**src/rtl/ir_sched_pkg.sv**
```systemverilog
// ir_sched_pkg: command bit positions, stop command and scheduler state shared by the
// IR packet scheduler and its period timer.
package ir_sched_pkg;
   localparam int CMD_RIGHT   = 0;
   localparam int CMD_LEFT    = 1;
   localparam int CMD_BACK    = 2;
   localparam int CMD_FORWARD = 3;
   localparam logic [3:0] CMD_STOP = 4'b0000;
   localparam int TIMER_W = 24;
   typedef enum logic [1:0] {IDLE, COUNT, FIRE} sched_state_t;
endpackage

```
**src/rtl/ir_period_timer.sv**
```systemverilog
// ir_period_timer: period counter 0..PERIOD_CYCLES-1 that wraps on terminal count and
// is held at zero while clear is high.
module ir_period_timer
   import ir_sched_pkg::*;
#(
   parameter int PERIOD_CYCLES = 10000000
)(
   input  logic CLK,
   input  logic RESETN,
   input  logic clear,
   output logic terminal
);
   localparam logic [TIMER_W-1:0] LAST = TIMER_W'(PERIOD_CYCLES - 1);
   logic [TIMER_W-1:0] count;
   assign terminal = count == LAST;
   always_ff @(posedge CLK or negedge RESETN)
      if (!RESETN) count <= '0;
      else count <= (clear || terminal) ? '0 : count + 1'b1;
endmodule

```
**src/rtl/ir_packet_scheduler.sv**
```systemverilog
// ir_packet_scheduler: periodic IR packet launcher arbitrating bus and switch commands.
// Define IRSCHED_IMMEDIATE_EN to make an accepted bus write launch a packet right away.
module ir_packet_scheduler
   import ir_sched_pkg::*;
#(
   parameter int PERIOD_CYCLES    = 10000000,
   parameter int BUS_HOLD_PACKETS = 5
)(
   input  logic       CLK,
   input  logic       RESETN,
   input  logic       ENABLE,
   input  logic       SW_VALID,
   input  logic [3:0] SW_COMMAND,
   input  logic       BUS_REQ,
   input  logic [3:0] BUS_COMMAND,
   output logic       BUS_ACK,
   output logic       SEND_PACKET,
   output logic [3:0] COMMAND,
   output logic       SRC_SEL
);
   localparam logic [3:0] HOLD_LOAD = 4'(BUS_HOLD_PACKETS);
   sched_state_t state;
   logic [3:0] pending;
   logic [3:0] hold;
   logic terminal;
   logic force_fire;
   logic fire_now;
   assign fire_now = state == FIRE && ENABLE;
`ifdef IRSCHED_IMMEDIATE_EN
   // Request waits one extra cycle when the FSM is already in FIRE, keeping pulses apart.
   logic imm_req;
   assign force_fire = imm_req && state == COUNT;
   always_ff @(posedge CLK or negedge RESETN)
      if (!RESETN) imm_req <= 1'b0;
      else imm_req <= ENABLE && (BUS_REQ || (imm_req && !force_fire));
`else
   assign force_fire = 1'b0;
`endif
   ir_period_timer #(.PERIOD_CYCLES(PERIOD_CYCLES)) u_timer (
      .CLK     (CLK),
      .RESETN  (RESETN),
      .clear   (!ENABLE || state != COUNT || force_fire),
      .terminal(terminal)
   );
   always_ff @(posedge CLK or negedge RESETN)
      if (!RESETN) begin
         state       <= IDLE;
         pending     <= CMD_STOP;
         hold        <= '0;
         BUS_ACK     <= 1'b0;
         SEND_PACKET <= 1'b0;
         COMMAND     <= CMD_STOP;
         SRC_SEL     <= 1'b0;
      end else begin
         BUS_ACK     <= BUS_REQ;
         SEND_PACKET <= fire_now;
         state       <= !ENABLE ? IDLE : (state == COUNT && (terminal || force_fire)) ? FIRE : COUNT;
         if (fire_now) begin
            COMMAND <= |hold ? pending : SW_VALID ? SW_COMMAND : CMD_STOP;
            SRC_SEL <= |hold;
         end
         // A bus write on the FIRE cycle reloads after that packet used the old hold.
         if (BUS_REQ) begin
            pending <= BUS_COMMAND;
            hold    <= HOLD_LOAD;
         end else if (fire_now && |hold) hold <= hold - 1'b1;
      end
endmodule

```
**config.mk**
```make
export PLATFORM = asap7
export DESIGN_NAME = ir_packet_scheduler
export DESIGN_NICKNAME = d
export VERILOG_FILES = /design/src/rtl/ir_sched_pkg.sv /design/src/rtl/ir_period_timer.sv /design/src/rtl/ir_packet_scheduler.sv
export SDC_FILE = /design/constraint.sdc
export NUM_CORES = 1
export LEC_CHECK = 0
export ABC_AREA = 1
export BUFFER_PORTS_ARGS = -buffer_cell BUFx2_ASAP7_75t_R
export CORE_MARGIN = 1.5
export CORE_UTILIZATION = 60
export CORNER = TC
export CTS_BUF_LIST = BUFx16f_ASAP7_75t_R
export DETAILED_ROUTE_END_ITERATION = 8
export PLACE_DENSITY = 0.79
export REMOVE_ABC_BUFFERS = 1
export SLEW_MARGIN = 20
export SYNTH_ARGS = -nofsm -noshare
export SYNTH_HDL_FRONTEND = slang
export SYNTH_SLANG_ARGS = --single-unit
```
**constraint.sdc**
```tcl
# times in ps, capacitances in fF
create_clock -name CLK -period 320 [get_ports CLK]
set_clock_uncertainty 15 [all_clocks]
set_input_delay 16 -clock CLK [delete_from_list [all_inputs] [get_ports CLK]]
set_output_delay 16 -clock CLK [all_outputs]
set_load 0.5 [all_outputs]
```
==> metrics.log, run 1 <==
INFO  metric status = completed
INFO  metric place_congestion = 0.537
INFO  metric worst_ir_drop_vdd = 0.00267 V
INFO  metric setup_total_negative_slack = 0 ps
INFO  metric worst_setup_path_end_kind = flop
INFO  metric design.portCount = 20
INFO  metric route.detailed.vias_per_inst = 5.83
INFO  metric finalInstanceArea = 44.6 um2
INFO  metric ff_latch_count_synth = 41
INFO  metric fin_worst_hold_slack = 1.15 ps
INFO  metric num_antenna_cells = 0
INFO  metric die_width = 10.9 um
INFO  metric track_usage = 6.25%
INFO  metric startpoint_type = flop
INFO  metric synth-warning-count = 1
INFO  metric post_cts_resized = 0
INFO  metric final.min_clock_period = 291 ps
INFO  metric maxClockFrequency = 3430 MHz
INFO  metric route.antenna.remaining_nets = 0
INFO  metric transition_time_of_the_tightest_slew_check_pin = 184 ps
INFO  metric drt-pass1-iter-count = 2
INFO  metric crit_start = u_timer.count[0]
INFO  metric place_area = 41.4 um2
INFO  metric overflow = 0
INFO  metric static-leakage-power = 30.2 nW
INFO  metric fp.dieH = 10.9 um
INFO  metric root_buffer = BUFx16f_ASAP7_75t_R
INFO  metric max_cap_viol_count = 0
INFO  metric core_region_area = 59.2 um2
INFO  metric clkSlewWorstSetupHoldPaths = 12 ps
INFO  metric detail_route.iter0.violations = 78
INFO  metric timing.critical_path.fanout_max = 11
INFO  metric relSlewSlack = 42.5%
INFO  metric port-buffer-count = 19
INFO  metric data_required_critical_path = 324 ps
INFO  metric unrepaired_setup_endpoints_after_global_routing = false
INFO  metric max_slew_violations = 0
INFO  metric nets = 360
INFO  metric hold_path_startpoint = ENABLE
INFO  metric clock_sinks = 41
INFO  metric route.detailed.drc = 0
INFO  metric floorplan.rows = 28
INFO  metric timing.critical_path.slowest_stage_cell = DFFASRHQNx1_ASAP7_75t_R
INFO  metric cell_area_synth = 37.2 um2
INFO  metric slowest_delay = 72 ps
INFO  metric synth_sequential_area_ratio = 41.8%
INFO  metric insertion_delay = 41 ps
INFO  metric grt_start_max_net_pins = 42
INFO  metric synth_cell_type_count = 25
INFO  metric timing.hold.worst.class = input pin to flop
INFO  metric post-route-period-util = 91.1%
INFO  metric tritoncts.num_buffers = 5
INFO  metric fill_cells = 304
INFO  metric routedWlPerCell = 1.40 um
INFO  metric hpwlAfterDp = 409 um
INFO  metric timing.final.setup_violations = 0
INFO  metric design.die.area = 118 um2
INFO  metric final_core_utilization = 75.4%
INFO  metric routed_wl = 567 um
INFO  metric detailroute.via_count = 2356
INFO  metric r2r-start = u_timer.count[0]
INFO  metric cts-root-to-sink-buffers = 2
INFO  metric power.density = 6550 mW/mm2
INFO  metric via_count_of_the_first_global_routing_pass = 2197
INFO  metric total_power = 0.000292 W
INFO  metric worst_ep_arrival_time = 295 ps
INFO  metric path_cells = NOR2x2 -> NAND2x2 -> NOR2x2 -> NAND2x2 -> OAI21x1 -> BUFx3 -> AOI21x1
INFO  metric htree_levels = 2
INFO  metric synthCells = 265
INFO  metric grt_first_pass_wirelength = 992 um
INFO  metric area.growth.synth_to_final = 19.9%
INFO  metric initial_standard_cell_utilization_of_the_core = 62.9%
INFO  metric share_of_layout_cells_above_drive_strength_1 = 26.1%
INFO  metric path_class = flop to flop
INFO  metric cts_tree = done
INFO  metric average_footprint_of_a_synthesized_cell = 0.140 um2
INFO  metric finalHoldViolations = 0
==> layout make-up <==
type	count	area (um2)	share of cell area [%]
multi-input combinational	179	19.1	42.9
sequential	41	15.5	34.8
timing repair buffer	41	3.03	6.79
tie	41	1.79	4.02
inverter	38	1.68	3.76
tap	56	1.63	3.66
clock buffer	5	1.60	3.59
clock inverter	3	0.219	0.490
==> timing repair <==
| item | in CTS | in global routing |
|---|---|---|
| hold buffers | 19 | 0 |
| hold endpoints to repair | 53 | 0 |
| setup buffers | 0 | 0 |
==> cells in the mapped netlist <==
cell                     instances  area share [%]
BUFx12f_ASAP7_75t_R              2             1.4
AOI21x1_ASAP7_75t_R              9             2.8
NOR2x1_ASAP7_75t_R              49              12
AO21x1_ASAP7_75t_R               9             2.1
NAND2x1_ASAP7_75t_R             39             9.2
DFFASRHQNx1_ASAP7_75t_R         41              42
INVx1_ASAP7_75t_R               37             4.3
BUFx2_ASAP7_75t_R                4            0.78
AND4x1_ASAP7_75t_R               2            0.55
NOR3x1_ASAP7_75t_R               3             1.3
NAND3x1_ASAP7_75t_R              7             3.0
INVx2_ASAP7_75t_R                1            0.16
OR4x1_ASAP7_75t_R                4             1.1
OR2x2_ASAP7_75t_R                1            0.24
AND2x2_ASAP7_75t_R               4            0.94
OAI21x1_ASAP7_75t_R             10             3.1
NAND2x2_ASAP7_75t_R              2            0.78
NOR2x2_ASAP7_75t_R              14             5.5
XNOR2x2_ASAP7_75t_R              7             3.0
XOR2x2_ASAP7_75t_R               8             3.4
OA211x2_ASAP7_75t_R              1            0.31
OR3x1_ASAP7_75t_R                1            0.24
OA21x2_ASAP7_75t_R               4             1.1
TIEHIx1_ASAP7_75t_R              1            0.12
AND3x1_ASAP7_75t_R               5             1.2
==> cell families (layout without fill, tap and decap cells) <==
| kind of cell | after synthesis | count (layout) | synth area share [%] |
|---|---|---|---|
| flops | 41 | 41 | 41.8 |
| other cells | 1 | 41 | 0.118 |
| simple gates | 131 | 131 | 35.5 |
| compound gates | 33 | 33 | 9.48 |
| buf+inv | 44 | 87 | 6.70 |
| xor+xnor | 15 | 15 | 6.46 |
==> sequential cells by signal, summed over array words and instances, names as in the netlist <==
signal,count
BUS_ACK,1
COMMAND,4
SEND_PACKET,1
SRC_SEL,1
hold,4
pending,4
state,2
u_timer.count,24
==> layout by cell type (no fill, tap or decap), drive strengths merged <==
master / count
INV: 41
OR2: 1
OA211: 1
TIEHI: 41
XNOR2: 7
BUF: 46
NOR3: 3
OA21: 4
AND3: 5
XOR2: 8
DFFASRHQN: 41
NOR2: 63
OR3: 1
AND2: 4
NAND3: 7
AND4: 2
NAND2: 41
OAI21: 10
AOI21: 9
OR4: 4
AO21: 9
==> power breakdown <==
group          switching (W)  internal [W]
combinational      0.0000148    0.00000801
sequential        0.00000169     0.0000927
clock              0.0000637      0.000111
==> routing by layer <==
layer,global-route usage (%),up-vias,routed length [um]
M4,1.33,24,39
M3,12.0,123,284
M7,0,-,0
M2,14.8,1275,222
M1,-,934,-
M5,2.30,0,21
M6,0,0,0
==> worst max-delay path: cells and delay by family (launching register included) <==
family / cells / cell delay, ps
simple gates: 4 / 101
compound gates: 2 / 35
buf+inv: 1 / 44
flops: 1 / 72
==> final timing paths <==
check / endpoint / slack [ps] / cells after the start
worst max-delay path: u_timer.count[21] / 29 / 7
worst min-delay path: state[0] / 1 / 4
worst max register to register: u_timer.count[21] / 29 / 7
worst min register to register: hold[1] / 48 / 1
max in group asynchronous: u_timer.count[17] / 242 / 2
min in group asynchronous: BUS_ACK / 7 / 2
==> through the flow <==
stage               worst slack, ps  instances
floorplan                     -57.0        299
global placement               31.2        377
detailed placement             27.1        377
CTS                            27.6        404
global route                   18.6        404
finish                         28.5        404
Note: power is estimated with default switching activity, not from simulation.
==> run 2, diff against run 1 <==
--- a/config.mk
+++ b/config.mk
@@ -7,8 +7,10 @@
 export LEC_CHECK = 0
 export ABC_AREA = 1
 export BUFFER_PORTS_ARGS = -buffer_cell BUFx2_ASAP7_75t_R
+export CELL_PAD_IN_SITES_DETAIL_PLACEMENT = 0
+export CELL_PAD_IN_SITES_GLOBAL_PLACEMENT = 2
 export CORE_MARGIN = 1.5
-export CORE_UTILIZATION = 60
+export CORE_UTILIZATION = 41
 export CORNER = TC
 export CTS_BUF_LIST = BUFx16f_ASAP7_75t_R
 export DETAILED_ROUTE_END_ITERATION = 8
==> metrics.log, run 2 (synthesized netlist as in run 1, its figures left out) <==
INFO  metric m4_usage = 1.48% (+0.15 points)
INFO  metric transition_time_of_the_tightest_slew_check_pin = 183 ps (-1.46 ps)
INFO  metric startpoint_type = flop
INFO  metric area.growth.synth_to_final = 20.4%
INFO  metric tritoncts.num_buffers = 5 (unchanged)
INFO  metric place_congestion = 0.511 (-4.8%)
INFO  metric timing.final.setup_violations = 0 (unchanged)
INFO  metric fill_cells = 485 (+60%)
INFO  metric max_flop_register = u_timer.count
INFO  metric design.portCount = 20 (unchanged)
INFO  metric die_width = 12.5 um (+15%)
INFO  metric max_cap_viol_count = 0 (unchanged)
INFO  metric status = completed
INFO  metric floorplan.rows = 34 (+21%)
INFO  metric core_region_area = 87.2 um2 (+47%)
INFO  metric hold_path_startpoint = SW_VALID
INFO  metric htree_levels = 2 (unchanged)
INFO  metric root_buffer = BUFx16f_ASAP7_75t_R
INFO  metric share_of_layout_cells_above_drive_strength_1 = 25.5% (-0.64 points)
INFO  metric track_usage = 4.85% (-1.4 points)
INFO  metric worst_r2r_path_depth = 7 (unchanged)
INFO  metric total_power = 0.000294 W (+0.65%)
INFO  metric register_area = 15.5 um2 (unchanged)
INFO  metric nets = 357 (-0.83%)
INFO  metric static-leakage-power = 29.8 nW (-1.2%)
INFO  metric grt-busiest-layer = M2
INFO  metric layout_common_cells = 49 x NOR2x1_ASAP7_75t_R, 41 x DFFASRHQNx1_ASAP7_75t_R, 41 x TIEHIx1_ASAP7_75t_R
INFO  metric final_common_cell = NOR2x1_ASAP7_75t_R
INFO  metric overflow = 0 (unchanged)
INFO  metric path_cells = NOR2x2 -> NAND2x2 -> NOR2x2 -> NAND2x2 -> OAI21x1 -> BUFx6f -> AOI21x1
INFO  metric max_slew_violations = 0 (unchanged)
INFO  metric cts-root-to-sink-buffers = 2 (unchanged)
INFO  metric data_required_critical_path = 325 ps (about the same)
INFO  metric initial_standard_cell_utilization_of_the_core = 42.7% (-20 points)
INFO  metric grt_start_max_net_pins = 42 (unchanged)
INFO  metric post_cts_resized = 0 (unchanged)
INFO  metric worst_ep_arrival_time = 293 ps (-3 ps)
INFO  metric detail_route.iter0.violations = 45 (-42%)
INFO  metric timing.critical_path.fanout_max = 16 (+5)
INFO  metric worst_setup_path_end_kind = flop
INFO  metric r2r-start = u_timer.count[0]
INFO  metric maxClockFrequency = 3480 MHz (+1.4%)
INFO  metric detailroute.via_count = 2308 (-2.0%)
INFO  metric route.antenna.remaining_nets = 0 (unchanged)
INFO  metric power.density = 6560 mW/mm2 (+0.26%)
INFO  metric worst_hold_path.num_cells = 4 (unchanged)
INFO  metric multi_input_comb_area = 19.1 um2 (unchanged)
INFO  metric path_class = flop to flop
INFO  metric timing.hold.worst.class = input pin to flop
INFO  metric final.min_clock_period = 287 ps (-4.16 ps)
INFO  metric worst_ir_drop_vdd = 0.00265 V (-0.64%)
INFO  metric clock_sinks = 41 (unchanged)
INFO  metric insertion_delay = 41 ps (about the same)
INFO  metric routedWlPerCell = 1.43 um (+2.0%)
INFO  metric crit_start = u_timer.count[0]
INFO  metric post_cts_setup_buffer_count = 0 (unchanged)
INFO  metric use_m2 = 11.6% (-3.2 points)
INFO  metric globalRoutem3Util = 9.11% (-2.9 points)
INFO  metric relSlewSlack = 42.9% (+0.46 points)
INFO  metric timing.critical_path.slowest_stage_cell = DFFASRHQNx1_ASAP7_75t_R
INFO  metric design.die.area = 157 um2 (+33%)
INFO  metric routed_wl = 591 um (+4.2%)
INFO  metric drt-pass1-iter-count = 3 (+1)
INFO  metric finalHoldViolations = 0 (unchanged)
INFO  metric port-buffer-count = 19 (unchanged)
INFO  metric cts_tree = done
INFO  metric fin_worst_hold_slack = 2.01 ps (+0.860 ps)
INFO  metric via_count_of_the_first_global_routing_pass = 2106 (-4.1%)
INFO  metric fp.dieH = 12.5 um (+15%)
INFO  metric hpwlAfterDp = 441 um (+7.8%)
INFO  metric largest_register_ff_count = 24 (unchanged)
INFO  metric num_antenna_cells = 0 (unchanged)
INFO  metric grt_first_pass_wirelength = 964 um (-2.8%)
INFO  metric route.detailed.drc = 0 (unchanged)
INFO  metric route.detailed.vias_per_inst = 5.59 (-4.2%)
INFO  metric post-route-period-util = 89.8% (-1.3 points)
INFO  metric unrepaired_setup_endpoints_after_global_routing = false
INFO  metric clkSlewWorstSetupHoldPaths = 11 ps (about the same)
INFO  metric slowest_delay = 71 ps (about the same)
[run 2: changes by cell type in the layout (fill, tap and decap cells not counted), sizes merged]
cell / delta
BUF: -3
[run 2: per-stage QoR]
| step | setup TNS, ps | instance area, um2 | setup slack [ps] | util (%) | instances |
|---|---|---|---|---|---|
| floorplan | -1125 | 38.2 | -57.0 | - | 299 |
| global placement | 0 | 41.8 | 37.0 | 47.9 | 388 |
| detailed placement | 0 | 41.8 | 32.8 | 47.9 | 388 |
| CTS | 0 | 44.8 | 35.6 | 51.4 | 413 |
| global route | 0 | 44.8 | 24.3 | 51.4 | 413 |
| finish | 0 | 44.8 | 32.7 | 51.4 | 413 |
[run 2: critical path: cells and delay by family, from the launching register on]
family                 cells  cell delay (ps)
buffers and inverters      1               35
and+or+nand+nor            4              102
DFF                        1               71
AOI/OAI and AO/OA          2               35
[run 2: layout make-up]
| cell class | count | area share, % |
|---|---|---|
| clock inverter | 3 | 0.488 |
| multi-input combinational | 179 | 42.7 |
| tap | 68 | 4.42 |
| clock buffer | 5 | 3.58 |
| inverter | 38 | 3.74 |
| tie | 41 | 4.00 |
| sequential | 41 | 34.7 |
| timing repair buffer | 38 | 6.38 |
[run 2: worst paths after layout]
path / end / slack (ps)
max in group asynchronous: u_timer.count[18] / 242
min in group asynchronous: pending[3] / 10
worst max-delay path: u_timer.count[17] / 33
worst min register to register: hold[1] / 48
worst min-delay path: COMMAND[0] / 2
worst max register to register: u_timer.count[17] / 33
[run 2: report_power, final]
| part | switching, W | internal [W] | total (W) |
|---|---|---|---|
| registers | 0.00000173 | 0.0000927 | 0.0000944 |
| clock network | 0.0000654 | 0.000111 | 0.000177 |
| logic | 0.0000147 | 0.00000820 | 0.0000230 |
| total | 0.0000819 | 0.000212 | 0.000294 |
[run 2: repair_timing]
item / in CTS / in global routing
endpoints found under the setup margin: 0 / 0
hold buffers: 17 / 0
endpoints found under the hold margin: 23 / 0
[run 2: per-layer routing]
metal	wire (um)	vias up	part of all wire (%)
M7	0	-	0
M6	0	0	0
M5	18	0	3.0
M4	26	21	4.4
M3	279	53	47
M2	267	1306	45
M1	-	928	-
==> run 3, diff against run 2 <==
--- a/config.mk
+++ b/config.mk
@@ -9,7 +9,6 @@
 export BUFFER_PORTS_ARGS = -buffer_cell BUFx2_ASAP7_75t_R
 export CELL_PAD_IN_SITES_DETAIL_PLACEMENT = 0
 export CELL_PAD_IN_SITES_GLOBAL_PLACEMENT = 2
-export CORE_MARGIN = 1.5
 export CORE_UTILIZATION = 41
 export CORNER = TC
 export CTS_BUF_LIST = BUFx16f_ASAP7_75t_R
==> metrics.log, run 3 (synthesized netlist as in run 1, its figures left out) <==
INFO  metric final_critical_path_setup_slack = 33.6 ps (+0.901 ps)
INFO  metric transition_time_of_the_tightest_slew_check_pin = 180 ps (-2.24 ps)
INFO  metric detail_route.iter0.violations = 49 (+8.9%)
INFO  metric worst_r2r_path_depth = 7 (unchanged)
INFO  metric die_width = 11.5 um (-8.0%)
INFO  metric post-route-period-util = 89.5% (-0.28 points)
INFO  metric share_of_layout_cells_above_drive_strength_1 = 25.2% (-0.29 points)
INFO  metric final_common_cell = NOR2x1_ASAP7_75t_R
INFO  metric route.detailed.drc = 0 (unchanged)
INFO  metric r2r-start = u_timer.count[0]
INFO  metric rr_endpoint = u_timer.count[17]
INFO  metric maxClockFrequency = 3490 MHz (+0.31%)
INFO  metric worst_ep_arrival_time = 290 ps (-2 ps)
INFO  metric largest_register_ff_count = 24 (unchanged)
INFO  metric place_congestion = 0.537 (+5.0%)
INFO  metric timing.final.setup_violations = 0 (unchanged)
INFO  metric area.growth.synth_to_final = 20.4% (about the same)
INFO  metric route.antenna.remaining_nets = 0 (unchanged)
INFO  metric timing.hold.worst.class = input pin to flop
INFO  metric finalHoldViolations = 0 (unchanged)
INFO  metric final_core_utilization = 51.7% (+0.31 points)
INFO  metric fp.dieH = 11.5 um (-8.0%)
INFO  metric drt-pass1-iter-count = 3 (unchanged)
INFO  metric floorplan.rows = 34 (unchanged)
INFO  metric multi_input_comb_area = 19.1 um2 (unchanged)
INFO  metric register_area = 15.5 um2 (unchanged)
INFO  metric root_buffer = BUFx16f_ASAP7_75t_R
INFO  metric core_region_area = 86.8 um2 (-0.57%)
INFO  metric fill_cells = 497 (+2.5%)
INFO  metric place_worst_setup_slack = 29.5 ps (-3.31 ps)
INFO  metric cts_tree = done
INFO  metric initial_standard_cell_utilization_of_the_core = 42.9% (+0.24 points)
INFO  metric hold-path-endpoint = state[1]
INFO  metric data_required_critical_path = 324 ps (-2 ps)
INFO  metric nets = 357 (unchanged)
INFO  metric max_flop_register = u_timer.count
INFO  metric design.die.area = 133 um2 (-15%)
INFO  metric route.detailed.vias_per_inst = 5.45 (-2.5%)
INFO  metric post_cts_resized = 0 (unchanged)
INFO  metric total_power = 0.000292 W (-0.86%)
INFO  metric cts-root-to-sink-buffers = 2 (unchanged)
INFO  metric cpLargestDelayFamily = simple AND/OR/NAND/NOR gates
INFO  metric grt_start_max_net_pins = 42 (unchanged)
INFO  metric power.density = 6510 mW/mm2 (-0.89%)
INFO  metric design.portCount = 20 (unchanged)
INFO  metric fin_worst_hold_slack = 0.656 ps (-1.35 ps)
INFO  metric slowest_delay = 72 ps (about the same)
INFO  metric insertion_delay = 41 ps (about the same)
INFO  metric status = completed
INFO  metric critical_path_buf_inv_count = 1 (unchanged)
INFO  metric path_cells = NOR2x2 -> NAND2x2 -> NOR2x2 -> NAND2x2 -> OAI21x1 -> BUFx6f -> AOI21x1
INFO  metric startpoint_type = flop
INFO  metric unrepaired_setup_endpoints_after_global_routing = false
INFO  metric setup.reg_to_reg.worst_slack = 34 ps (about the same)
INFO  metric overflow = 0 (unchanged)
INFO  metric timing.critical_path.slowest_stage_cell = DFFASRHQNx1_ASAP7_75t_R
INFO  metric hpwlAfterDp = 442 um (+0.30%)
INFO  metric worst_ir_drop_vdd = 0.00315 V (+19%)
INFO  metric post_cts_setup_buffer_count = 0 (unchanged)
INFO  metric hold_path_startpoint = ENABLE
INFO  metric clkSlewWorstSetupHoldPaths = 12 ps (about the same)
INFO  metric num_antenna_cells = 0 (unchanged)
INFO  metric track_usage = 5.70% (+0.84 points)
INFO  metric path_class = flop to flop
INFO  metric routed_wl = 578 um (-2.2%)
INFO  metric htree_levels = 2 (unchanged)
INFO  metric worst_hold_path.num_cells = 3 (-1)
INFO  metric max_slew_violations = 0 (unchanged)
INFO  metric routedWlPerCell = 1.40 um (-2.2%)
INFO  metric grt_first_pass_wirelength = 995 um (+3.2%)
INFO  metric detailroute.via_count = 2250 (-2.5%)
INFO  metric tritoncts.num_buffers = 5 (unchanged)
INFO  metric clock_sinks = 41 (unchanged)
INFO  metric layout_common_cells = 49 x NOR2x1_ASAP7_75t_R, 41 x DFFASRHQNx1_ASAP7_75t_R, 41 x TIEHIx1_ASAP7_75t_R
INFO  metric max_cap_viol_count = 0 (unchanged)
INFO  metric via_count_of_the_first_global_routing_pass = 2226 (+5.7%)
INFO  metric final.min_clock_period = 286 ps (-0.901 ps)
INFO  metric timing.critical_path.fanout_max = 16 (unchanged)
INFO  metric relSlewSlack = 43.6% (+0.70 points)
INFO  metric static-leakage-power = 30.0 nW (+0.47%)
INFO  metric worst_setup_path_end_kind = flop
INFO  metric port-buffer-count = 19 (unchanged)
[run 3: final cells by class]
type                            instances  area share, %
Tap cell                               68           4.42
Timing Repair Buffer                   38           6.41
Tie cell                               41           4.00
Clock buffer                            5           3.58
Clock inverter                          3          0.488
Multi-Input combinational cell        179           42.7
Sequential cell                        41           34.7
Inverter                               38           3.74
[run 3: report_power, final]
group	leakage, nW	internal (W)	total, W	switching, W
sequential	6.11	0.0000927	0.0000944	0.00000169
clock	2.79	0.000111	0.000175	0.0000631
combinational	21.1	0.00000805	0.0000227	0.0000146
[run 3: metrics by stage]
stage          instances  cell area, um2  setup TNS [ps]
2_1_floorplan        299            38.2           -1125
3_3_place_gp         389            41.8               0
3_5_place_dp         389            41.8               0
4_1_cts              413            44.8               0
5_1_grt              413            44.8               0
6_report             413            44.8               0
[run 3: per-layer routing]
| layer | routed length [um] | vias to the layer above | GRT usage, % |
|---|---|---|---|
| M4 | 22 | 21 | 1.37 |
| M3 | 274 | 54 | 10.9 |
| M5 | 20 | 0 | 1.85 |
| M6 | 0 | 0 | 0 |
| M7 | 0 | - | 0 |
| M1 | - | 928 | - |
| M2 | 261 | 1247 | 13.8 |
[run 3: repair_timing]
item                                   CTS  global route
hold buffers                            16             0
endpoints found under the hold margin   31             0
setup endpoints to repair                0             0
[run 3: tightest hold or removal path, stage by stage]
cell and delay, ps:
BUFx2_ASAP7_75t_R 15, BUFx2_ASAP7_75t_R 20, AND3x1_ASAP7_75t_R 16
[run 3: how the worst max path moves through the flow]
| stage | startpoint | to | slack (ps) | cells after the start |
|---|---|---|---|---|
| floorplan | u_timer.count[0] | u_timer.count[10] | -57 | 6 |
| global placement | u_timer.count[0] | u_timer.count[17] | 37 | 7 |
| detailed placement | u_timer.count[0] | u_timer.count[17] | 29 | 7 |
| CTS | u_timer.count[0] | u_timer.count[17] | 33 | 7 |
| global route | u_timer.count[0] | u_timer.count[17] | 21 | 7 |
| finish | u_timer.count[0] | u_timer.count[17] | 34 | 7 |
